`src/rtl/uart_rx.sv`:
```
// uart_rx: 8N1 UART receiver, centre-sampled, single-byte VLD/ACK holding register with framing and overrun flags
`timescale 1ns/1ps
module uart_rx #(
    parameter int ClkHz = 25_000_000,
    parameter int Baud = 115_200
) (
    input  logic       CLK,
    input  logic       RST,
    input  logic       RX,
    output logic [7:0] OUT,
    output logic       VLD,
    input  logic       ACK,
    output logic       ERR,
    output logic       OVR
);
    localparam int Div = (ClkHz + Baud / 2) / Baud;
    localparam int CW = $clog2(Div);
    typedef enum logic [2:0] {IDLE, START, DATA, STOP, BRK} state_t;
    state_t state;
    logic s1, s2;
    logic [CW-1:0] cnt;
    logic [2:0] n;
    logic [7:0] sh;
    always_ff @(posedge CLK) begin
        if (RST) begin
            state <= IDLE;
            OUT <= 8'd0;
            VLD <= 1'b0;
            ERR <= 1'b0;
            OVR <= 1'b0;
            s1 <= 1'b1;
            s2 <= 1'b1;
            cnt <= '0;
            n <= 3'd0;
            sh <= 8'd0;
        end else begin
            s1 <= RX;
            s2 <= s1;
            ERR <= 1'b0;
            OVR <= 1'b0;
            if (VLD && ACK) VLD <= 1'b0;
            // a completion below overrides the ACK clear so a same-cycle ACK hands over the new byte
            case (state)
                IDLE: if (!s2) begin
                    state <= START;
                    cnt <= CW'(Div / 2 - 1);
                end
                START: if (cnt != '0) cnt <= cnt - CW'(1);
                else if (!s2) begin
                    state <= DATA;
                    cnt <= CW'(Div - 1);
                    n <= 3'd0;
                end else state <= IDLE;
                DATA: if (cnt != '0) cnt <= cnt - CW'(1);
                else begin
                    sh <= {s2, sh[7:1]};
                    n <= n + 3'd1;
                    cnt <= CW'(Div - 1);
                    if (n == 3'd7) state <= STOP;
                end
                STOP: if (cnt != '0) cnt <= cnt - CW'(1);
                else if (s2) begin
                    state <= IDLE;
                    if (!VLD || ACK) begin
                        OUT <= sh;
                        VLD <= 1'b1;
                    end else OVR <= 1'b1;
                end else begin
                    ERR <= 1'b1;
                    state <= BRK;
                end
                BRK: if (s2) state <= IDLE;
                default: state <= IDLE;
            endcase
        end
    end
endmodule

```
`config.mk`:
```
export PLATFORM = asap7
export DESIGN_NAME = uart_rx
export DESIGN_NICKNAME = d
export VERILOG_FILES = /design/src/rtl/uart_rx.sv
export SDC_FILE = /design/constraint.sdc
export NUM_CORES = 1
export LEC_CHECK = 0
export BUFFER_PORTS_ARGS = -buffer_cell BUFx3_ASAP7_75t_R
export CORE_MARGIN = 1
export CORE_UTILIZATION = 59
export CORNER = BC
export DETAILED_ROUTE_END_ITERATION = 6
export GPL_ROUTABILITY_DRIVEN = 0
export PLACE_DENSITY_LB_ADDON = 0.3
export SETUP_SLACK_MARGIN = 40.0
export SLEW_MARGIN = 10
export SYNTH_ARGS = -nofsm -noshare
export SYNTH_HDL_FRONTEND = slang
export SYNTH_SLANG_ARGS = --single-unit
```
`constraint.sdc`:
```
# times in ps, capacitances in fF
create_clock -name CLK -period 260 [get_ports CLK]
set_clock_uncertainty 10 [all_clocks]
set_input_delay 13 -clock CLK [delete_from_list [all_inputs] [get_ports CLK]]
set_output_delay 13 -clock CLK [all_outputs]
set_load 2 [all_outputs]
```
# ---- After elaboration in Yosys (flattened, before gate mapping)
# Index checks and enable logic that the tools add are counted.
dict set report op_classes {
  n_addsub 2
  eq_ne 14
  mux 26
  bitwise 3
  n_reduce_logical 14
}
# operator n
set op_table {}
lappend op_table {{8-bit 2-to-1 mux} 5}
lappend op_table {{8-bit case mux with 4 select lines} 1}
lappend op_table {{3-bit 2-to-1 mux} 10}
lappend op_table {{2-bit != test, second input constant} 8}
lappend op_table {{3-bit case mux with 5 select lines} 1}
lappend op_table {{4-bit AND reduction} 3}
lappend op_table {{8-bit nonzero test} 1}
lappend op_table {{8-bit by 1-bit subtractor with 8-bit output, second input constant} 1}
lappend op_table {{1-bit 2-to-1 mux} 7}
lappend op_table {{3-bit by 2-bit equality test with 1-bit output, second input constant} 2}
lappend op_table {{3-bit equality test, second input constant} 2}
lappend op_table {{3-bit case mux with 2 select lines} 1}
lappend op_table {{6-bit AND reduction} 1}
lappend op_table {{4-bit nonzero test} 1}
lappend op_table {{4-bit OR reduction} 1}
lappend op_table {{3-bit by 1-bit adder with 3-bit output, second input constant} 1}
lappend op_table {{3-bit by 1-bit equality test with 1-bit output, second input constant} 1}
lappend op_table {{3-bit logical NOT} 1}
lappend op_table {{3-bit != test, second input constant} 1}
lappend op_table {{1-bit NOT} 3}
lappend op_table {{3-bit OR reduction} 1}
lappend op_table {{2-bit 2-to-1 mux} 1}
lappend op_table {{2-bit AND reduction} 1}
lappend op_table {{2-bit nonzero test} 1}
lappend op_table {{other kinds (3)} 3}
dict set report totals {
  regBits 35
  elab_cells 69
}

# ---- Logic depth before layout (Yosys ltp)
# Gate-level depths: netlist (run 1).
dict set report logic_depth {
  word_depth 6
  depth_mapped 8
}

# ---- Least setup slack after synthesis (run 1)
# OpenSTA, ideal clock, no wires.
dict set report synth_timing {
  kind {reg2reg}
  from {register state[2]}
  to {register OUT[0]}
  arrival_time_ps 177.9
  setup_slack_ps 57.0
  path_stages_with_launch 9
  path_cell_list {DFFHQNx1 BUFx6f INVx4 OR3x1 OR5x1 BUFx6f BUFx12f NAND2x1 OA211x2}
}
dict set report synth_between {
  elab_chain_cells 2
}
# element line_no
set synth_rtl {}
lappend synth_rtl {{start: declaration} 19} ;# state_t state;
lappend synth_rtl {{start signal: assignment} 26} ;# state <= IDLE;
lappend synth_rtl {{start signal: assignment} 45} ;# state <= START;
lappend synth_rtl {{start signal: assignment} 50} ;# state <= DATA;
lappend synth_rtl {{3-bit by 2-bit equality test with 1-bit output} 43} ;# case (state)
lappend synth_rtl {{4-bit AND reduction (no source line)} -}
lappend synth_rtl {{end signal: assignment} 65} ;# OUT <= sh;
lappend synth_rtl {{end: declaration} 10} ;# output logic [7:0] OUT,
# No other way between the ends.
# A chain may end at the register's enable or synchronous reset.

# ---- Final worst setup path (run 1)
dict set report layout_timing {
  from {register state[0]}
  to {register OUT[4]}
}
# Same word-level chain as after synthesis.

==> results.yml, run 1 <==
grt:
  grt_remaining_overflow: 0
  grt_pass1_wl_um: 751
  grt_pass1_vias: 1721
  grt_max_degree: 27
  grt_use_total: 0.07708
critical_path:
  critPathBufInv: 1
  start_kind: "flop"
  cpPeakStageDelay_ps: 63
  path_delay_family: "simple AND/OR/NAND/NOR gates"
  crit_type: "reg2reg"
  arrival_ps: 236
  cp_max_fo: 16
  end_kind: "flop"
  cp_slowest_cell: "DFFHQNx1"
  required_ps: 282
  crit_chain: "OR3x1 > OR5x1 > BUFx3 > NAND2x1 > OA211x2"
synth:
  ys_types: 32
  synth-seq-cells: 35
  syn_area_um2: 26.19
  avgSynthCellArea_um2: 0.1277
  yosysSeqAreaShare: 0.3898
  synth.largest_area_cell: "DFFHQNx1"
  synth-main-ff-cell: "DFFHQNx1"
  synth_cells: 205
  yosysWarnings: 1
  syn_nets: 209
  synth_top_area_frac: 0.3898
  synth.area.top_cells: "DFFHQNx1 39%, OA211x2 8.0%, NAND2x1 7.7%, INVx1 5.0%, AO21x1 3.3%"
  synthArstFlopShare: 0
timing:
  slew-limit-headroom: 0.6454
  setup_violations: 0
  tightest_slew_ps: 113.5
  finalCriticalPeriod_ps: 214.5
  max_freq_mhz: 4661
  slew_violations: 0
  hold_viol: 0
  rsz0062_at_grt: "no"
  post-route-period-util: 0.8251
  fin_tns_setup_ps: 0
cells_and_area:
  area.growth.synth_to_final_pct: 12.53
  final_cell_mix: "35 x DFFHQNx1, 30 x INVx1, 23 x NAND2x1"
  fin_cells: 275
  final_common_cell: "DFFHQNx1"
  final_nets: 230
  drive_gt1_frac: 0.3304
  fill_cells: 201
  num_antenna_cells: 0
drt:
  drtIter0Drc: 51
  wl_per_cell_um: 1.625
  detail_route.first_pass.iterations: 4
  drt-total-wl_um: 447
  viasPerCell: 6.695
  ant_nets: 0
  vias: 1841
  drc: 0
power_and_ir_drop:
  p_sw_mw: 0.2654
  clockPowerShare: 0.237
  p_comb_frac: 0.382
  p_int_mw: 0.4392
  power.share.sequential: 0.381
  ir_drop_mv: 6.076
  pwr_density_cell_mw_per_mm2: 23910
  p_sw_frac: 0.3766
  p_leak_nw: 19.14
clock_tree:
  clk_pin_slew_ps: 27
  cts_num_sinks: 35
  cts_buffers: 5
  cts_resized: 0
  clk_path_buf_depth: 2
  clock-root-buffer: "BUFx2"
  clk_latency_ps: 39
  cts_tree: "done"
  ctsHtreeMaxLevel: 2
floorplanning:
  dieHeight_um: 8.662
  row_count: 24
  start_util: 0.6134
  core-area_um2: 42.69
  ios: 15
  die-area_um2: 75.03
  die_x_um: 8.662
run_status:
  status: "completed"
min_path:
  hp-class: "in2reg"
placed_design:
  hpwl_um: 312.6
  place_inst: 257
  io_buffers: 14
run:
  maxCapViolations: 0
[registers in the layout, indices dropped and copies added, names as in the netlist]
signal and flops:
OUT 8, s1 1, s2 1, ERR 1, VLD 1, OVR 1
cnt 8, state 3, sh 8, n 3
[metrics by stage]
stage          total power, mW  setup WS, ps  instance area (um^2)  hold WS (ps)  utilization
6_report                0.7046         45.47                 29.47         4.358       0.6902
5_1_grt                 0.7222         41.85                 29.47         2.503       0.6902
4_1_cts                 0.7014         49.38                 29.47         3.646       0.6902
3_5_place_dp            0.5383         49.08                 27.72         18.44       0.6492
3_3_place_gp            0.5344         52.11                 27.72         18.29       0.6492
2_1_floorplan           0.5237         56.95                 26.19         7.142            -
[layer usage]
| layer | global-route usage | up-vias | wire length, um |
|---|---|---|---|
| M1 | - | 742 | - |
| M2 | 0.1703 | 966 | 162 |
| M3 | 0.1505 | 120 | 230 |
| M4 | 0.02177 | 13 | 40 |
| M5 | 0.03193 | 0 | 13 |
| M6 | 0 | 0 | 0 |
| M7 | 0 | - | 0 |
[tightest hold or removal path, stage by stage]
cell and delay, ps:
BUFx2 10, BUFx3 11, BUFx2 12, OA21x2 14, NOR2x1 6
[synth_stat cells, types with 2 or more instances]
cell       n
DFFHQNx1  35
INVx1     30
NAND2x1   23
OA211x2   18
AO21x1    10
AND2x2     9
BUFx2      9
NOR2x1     9
AND3x1     8
OAI21x1    7
AND4x1     5
AOI21x1    4
OA21x2     4
OR3x1      4
OR4x1      4
AND5x1     3
AOI221x1   3
OR2x2      3
BUFx4f     2
BUFx6f     2
OAI22x1    2
[final cells by class]
cell class	count	area [um^2]	area share
multi-input combinational	125	13.14	0.4458
sequential	35	10.21	0.3464
timing repair buffer	28	2.304	0.07818
inverter	31	1.400	0.04750
tap	48	1.400	0.04750
clock buffer	7	0.9185	0.03117
clock inverter	1	0.1021	0.003464
[power groups by stage]
stage          sequential (mW)  clock [mW]  combinational [mW]
6_report                 0.269       0.167               0.269
2_1_floorplan            0.260           0               0.263
5_1_grt                  0.270       0.173               0.279
4_1_cts                  0.268       0.168               0.266
3_3_place_gp             0.275           0               0.259
3_5_place_dp             0.276           0               0.262
[path summary, 6_finish.rpt]
path | from | endpoint | slack, ps | cells after the start
worst max-delay path | state[0]$_SDFFE_PP0P_ | OUT[4]$_SDFFE_PP0P_ | 45 | 5
worst min-delay path | ACK | VLD$_SDFF_PP0_ | 4 | 5
worst max register to register | state[0]$_SDFFE_PP0P_ | OUT[4]$_SDFFE_PP0P_ | 45 | 5
worst min register to register | s1$_SDFF_PP1_ | s2$_SDFF_PP1_ | 22 | 1
[logic make-up after synthesis]
kind of cell / count (synthesis) / share of synthesized area
xor gates and xnor gates: 1 / 0.006125
AOI/OAI and AO/OA: 52 / 0.2344
buffers and inverters: 45 / 0.1086
and+or+nand+nor: 72 / 0.2611
DFF: 35 / 0.3898
[what timing repair did]
| item | CTS | global route |
|---|---|---|
| hold buffers | 10 | 0 |
| endpoints found under the hold margin | 11 | 0 |
| endpoints found under the setup margin | 0 | 0 |
| setup buffers | 0 | 0 |
Power figures use the tool's default switching activity.
==> run 2: changes to the inputs <==
==> constraint.sdc (replaced) <==
# times in ps, capacitances in fF
create_clock -name CLK -period 200 [get_ports CLK]
set_clock_uncertainty 10 [all_clocks]
set_input_delay 10 -clock CLK [delete_from_list [all_inputs] [get_ports CLK]]
set_output_delay 10 -clock CLK [all_outputs]
set_load 2 [all_outputs]
==> run 2 against run 1 <==
- first-iteration DRC count is 24% lower
- combinational power is 110% higher
- fmax is 13% higher
- final cell count is 14% higher
- total power is 50% higher
- sequential power is 22% higher
- wire length is 23% higher
- register-to-register slack worse by 35 ps
- flip-flop and latch count stayed put
- core utilization is 10 points higher
- worst hold slack better by 2.9 ps
- critical path type unchanged
- critical endpoint is now OUT[1]$_SDFFE_PP0P_
==> results.yml, run 2 (synthesis gave the netlist of run 1 again) <==
timing:
  hold_viol: 0
  slew_violations: 0
  slew-limit-headroom: 0.8919
  finalCriticalPeriod_ps: 189.1
  setup_violations: 0
  tightest_slew_ps: 34.59
  max_freq_mhz: 5288
  rsz0062_at_grt: "yes"
  post-route-period-util: 0.9456
  fin_tns_setup_ps: 0
  setup_slack_ps: 10.88
placed_design:
  place_worst_setup_slack_ps: 8.426
  io_buffers: 14
  hpwl_um: 344.4
  placed_area_um2: 29.36
grt:
  grt_use_total: 0.08819
  grt_remaining_overflow: 0
  grt_pass1_vias: 1949
  grt_max_degree: 18
  grt_pass1_wl_um: 858
critical_path:
  rr_worst_depth: 6
  r2r_start: "cnt[5]$_SDFFE_PP0P_"
  r2r_setup_slack_ps: 11
  cp_max_fo: 8
  start_kind: "flop"
  r2r_end: "OUT[1]$_SDFFE_PP0P_"
  required_ps: 221
  arrival_ps: 210
  crit_type: "reg2reg"
  end_kind: "flop"
clock_tree:
  clk_pin_slew_ps: 25
  ctsHtreeMaxLevel: 2
  clock-root-buffer: "BUFx2"
  cts_buffers: 5
  cts_tree: "done"
  cts_num_sinks: 35
  clk_path_buf_depth: 2
  clk_latency_ps: 39
drt:
  viasPerCell: 6.538
  vias: 2053
  ant_nets: 0
  drtIter0Drc: 39
  drc: 0
  detail_route.first_pass.iterations: 2
  drt-total-wl_um: 549
  wl_per_cell_um: 1.748
floorplanning:
  ios: 15
  dieHeight_um: 8.662
  die-area_um2: 75.03
  start_util: 0.6134
  row_count: 24
  die_x_um: 8.662
  core-area_um2: 42.69
power_and_ir_drop:
  p_comb_frac: 0.529
  p_sw_mw: 0.3917
  p_sw_frac: 0.3697
  p_leak_nw: 24.68
  pwr_density_cell_mw_per_mm2: 31250
  p_int_mw: 0.6677
  clockPowerShare: 0.160
  power.share.sequential: 0.311
  ir_drop_mv: 7.406
cells_and_area:
  drive_gt1_frac: 0.4737
  final_common_cell: "BUFx3"
  final_nets: 269
  top_regs: "OUT (8), cnt (8), sh (8)"
  finish.instance_area_um2: 33.90
  area.growth.synth_to_final_pct: 29.45
  final_cell_mix: "51 x BUFx3, 33 x DFFHQNx1, 27 x INVx1"
  num_antenna_cells: 0
min_path:
  min_from: "RST"
  hp-class: "in2reg"
  hold_depth: 5
  min_to: "cnt[7]$_SDFFE_PP0P_"
run_status:
  status: "completed"
run:
  maxCapViolations: 0
run 2: changes by cell type in the layout (fill, tap and decap cells not counted), moves of 3 or more:
cell	previous run	this run
BUFx6f	0	4
BUFx3	18	51
AND2x2	9	5
AND2x4	0	4
INVx1	30	27
run 2: routing by layer:
layer	routed length (um)	GRT usage
M2	183	0.1731
M3	305	0.1952
M4	45	0.02613
M5	14	0.02908
M6	0	0
M7	0	0
run 2: how the worst max path moves through the flow:
stage,start,to,slack (ps)
floorplan,cnt[3]$_SDFFE_PP0P_,OUT[0]$_SDFFE_PP0P_,1
global placement,cnt[3]$_SDFFE_PP0P_,state[0]$_SDFFE_PP0P_,10
detailed placement,cnt[3]$_SDFFE_PP0P_,state[0]$_SDFFE_PP0P_,8
CTS,cnt[5]$_SDFFE_PP0P_,OUT[6]$_SDFFE_PP0P_,16
global route,cnt[4]$_SDFFE_PP0P_,OUT[1]$_SDFFE_PP0P_,8
finish,cnt[5]$_SDFFE_PP0P_,OUT[1]$_SDFFE_PP0P_,11
run 2: final cells by class:
class	instances	area [um^2]
repair buffers	67	6.007
clock buffers	8	0.7436
flip-flops and latches	35	10.24
multi-input cells	125	14.03
fillers	172	8.792
inverters	31	1.487
well taps	48	1.400
run 2: power by group through the flow:
stage	Sequential [mW]	Combinational (mW)	Clock, mW
5_1_grt	0.330	0.574	0.178
3_5_place_dp	0.341	0.428	0
6_report	0.329	0.561	0.169
4_1_cts	0.327	0.528	0.168
3_3_place_gp	0.340	0.422	0
2_1_floorplan	0.340	0.359	0
run 2: worst max-delay path: stages, from the launching register on:
cell	delay, ps
DFFHQNx2	50
AND3x1	23
NAND2x1	9
OR5x1	36
BUFx6f	19
NAND2x1	10
OA211x2	19
run 2: through the flow:
step | total power, mW | util | std cells | hold slack, ps
floorplan | 0.6981 | - | 205 | 4.551
global placement | 0.7628 | 0.6878 | 270 | 15.29
detailed placement | 0.7689 | 0.6878 | 270 | 15.48
CTS | 1.023 | 0.7674 | 306 | 7.152
global route | 1.082 | 0.7941 | 314 | 5.418
finish | 1.059 | 0.7941 | 314 | 7.260
run 2: repair_timing:
action                                 4_1_cts  5_1_grt
setup buffers                               18        8
endpoints found under the hold margin       11        0
gates cloned                                 1        0
resized for setup                            6       10
hold buffers                                 9        0
pin swaps                                   10        6
setup endpoints to repair                   33       33
==> run 3: changes to the inputs <==
--- a/config.mk
+++ b/config.mk
@@ -6,7 +6,7 @@
 export NUM_CORES = 1
 export LEC_CHECK = 0
 export BUFFER_PORTS_ARGS = -buffer_cell BUFx3_ASAP7_75t_R
-export CORE_MARGIN = 1
+export CORE_MARGIN = 2.5
 export CORE_UTILIZATION = 59
 export CORNER = BC
 export DETAILED_ROUTE_END_ITERATION = 6
==> run 3 against run 2 <==
- sequential power up 1%
- flip-flop and latch count did not move
- largest cell class unchanged
- design area up 1.8%
- fmax decreased by 4.5%
- combinational power grew 11%
- sequential share of layout area fell by 0.51 points
- global-route usage is 3.7 points lower
- core utilization rose by 5.0 points
- critical path depth stayed put
==> results.yml, run 3 (synthesis gave the netlist of run 1 again) <==
timing:
  setup_slack_ps: 1.923
  post-route-period-util: 0.9904
  slew-limit-headroom: 0.8803
  finalCriticalPeriod_ps: 198.1
  hold_viol: 0
  fin_tns_setup_ps: 0
  setup_violations: 0
  tightest_slew_ps: 38.31
  max_freq_mhz: 5049
  rsz0062_at_grt: "yes"
  slew_violations: 0
cells_and_area:
  top_regs: "OUT (8), cnt (8), sh (8)"
  fill_cells: 149
  final_cell_mix: "42 x BUFx3, 32 x DFFHQNx1, 27 x INVx1"
  utilization: 0.8439
  final_common_cell: "BUFx3"
  area.growth.synth_to_final_pct: 31.85
  final_nets: 266
  finish.instance_area_um2: 34.53
  num_antenna_cells: 0
  drive_gt1_frac: 0.4905
power_and_ir_drop:
  p_comb_frac: 0.531
  ir_drop_mv: 12.06
  p_leak_nw: 25.80
  p_int_mw: 0.7429
  clockPowerShare: 0.186
  pwr_density_cell_mw_per_mm2: 34090
  power.share.sequential: 0.283
  p_sw_mw: 0.4341
  p_sw_frac: 0.3688
run:
  maxCapViolations: 0
drt:
  drc: 0
  drt-total-wl_um: 653
  ant_nets: 0
  viasPerCell: 7.178
  vias: 2218
  detail_route.first_pass.iterations: 4
  wl_per_cell_um: 2.113
  drtIter0Drc: 67
min_path:
  min_from: "RST"
  hold_depth: 5
  hp-class: "in2reg"
grt:
  grt_util_m4: 0.01352
  top_usage_layer: "M3"
  grt_max_degree: 22
  grtUsagem2: 0.09649
  grt_pass1_wl_um: 911
  grt_use_total: 0.05074
  gr-usage-m3: 0.1168
  grt_remaining_overflow: 0
  grt_pass1_vias: 1971
critical_path:
  crit_chain: "AND3x2 > NAND2x1 > OR5x1 > BUFx6f > NAND2x1 > OA211x2"
  cpPeakStageDelay_ps: 51
  r2r_setup_slack_ps: 2
  cp_slowest_cell: "DFFHQNx1"
  crit_top_cell: "NAND2x1"
  arrival_ps: 220
  r2r_start: "cnt[1]$_SDFFE_PP0P_"
  crit_type: "reg2reg"
  cp-startpoint: "cnt[1]$_SDFFE_PP0P_"
  cp_max_fo: 8
  end_kind: "flop"
  required_ps: 222
  rr_worst_depth: 6
  start_kind: "flop"
placed_design:
  place_worst_setup_slack_ps: 6.831
  placed_area_um2: 29.07
  io_buffers: 14
  hpwl_um: 368.8
clock_tree:
  ctsHtreeMaxLevel: 2
  clk_pin_slew_ps: 29
  clk_path_buf_depth: 2
  cts_buffers: 5
  cts_tree: "done"
  cts_num_sinks: 35
  clk_latency_ps: 41
  clock-root-buffer: "BUFx2"
floorplanning:
  die-area_um2: 136.0
  row_count: 23
  ios: 15
  core-area_um2: 40.91
  dieHeight_um: 11.66
  die_x_um: 11.66
  start_util: 0.6401
run_status:
  status: "completed"
[run 3: cell types whose count changed in the layout (fill, tap and decap cells not counted), sizes merged]
cell | before | now
BUF | 75 | 71
INV | 31 | 32
[run 3: power groups by stage]
| stage | Sequential (mW) | Combinational, mW | Clock, mW |
|---|---|---|---|
| floorplan | 0.340 | 0.359 | 0 |
| global placement | 0.340 | 0.414 | 0 |
| detailed placement | 0.341 | 0.419 | 0 |
| CTS | 0.328 | 0.552 | 0.218 |
| global route | 0.333 | 0.637 | 0.227 |
| finish | 0.333 | 0.625 | 0.219 |
[run 3: worst paths after layout]
kind                              end
setup reg to reg  OUT[4]$_SDFFE_PP0P_
hold / removal    cnt[4]$_SDFFE_PP0P_
setup / recovery  OUT[4]$_SDFFE_PP0P_
hold reg to reg         s2$_SDFF_PP1_
[run 3: layout make-up]
class	instances	area, um^2	area share
multi-input cells	125	14.32	0.4147
flip-flops and latches	35	10.25	0.2969
repair buffers	64	6.124	0.1774
inverters	31	1.473	0.04265
well taps	46	1.341	0.03885
clock buffers	7	0.9185	0.02660
clock inverters	1	0.1021	0.002956
[run 3: timing repair]
action	in CTS	in global routing
gates cloned	1	0
hold buffers	9	0
pin swaps	23	31
setup buffers	20	5
gates resized for setup	11	17
hold endpoints to repair	14	0
endpoints found under the setup margin	31	33
[run 3: layer usage]
layer / wire length [um] / vias up
M1: - / 814
M2: 205 / 1193
M3: 357 / 178
M4: 59 / 30
M5: 29 / 3
M6: 1 / 0
M7: 0 / -
[run 3: worst max-delay path, delay by kind of cell (launching register included)]
| family | cells | cell delay [ps] |
|---|---|---|
| and+or+nand+nor | 4 | 87 |
| DFF | 1 | 51 |
| buffers and inverters | 1 | 20 |
| AOI/OAI and AO/OA | 1 | 20 |
[run 3: metrics by stage]
step | cells | total power [mW] | hold WS [ps]
after detailed placement | 266 | 0.7601 | 15.42
final | 309 | 1.177 | 3.756
after CTS | 304 | 1.098 | 2.710
after floorplan | 205 | 0.6981 | 4.551
after global placement | 266 | 0.7544 | 15.35
after global routing | 309 | 1.198 | 3.093
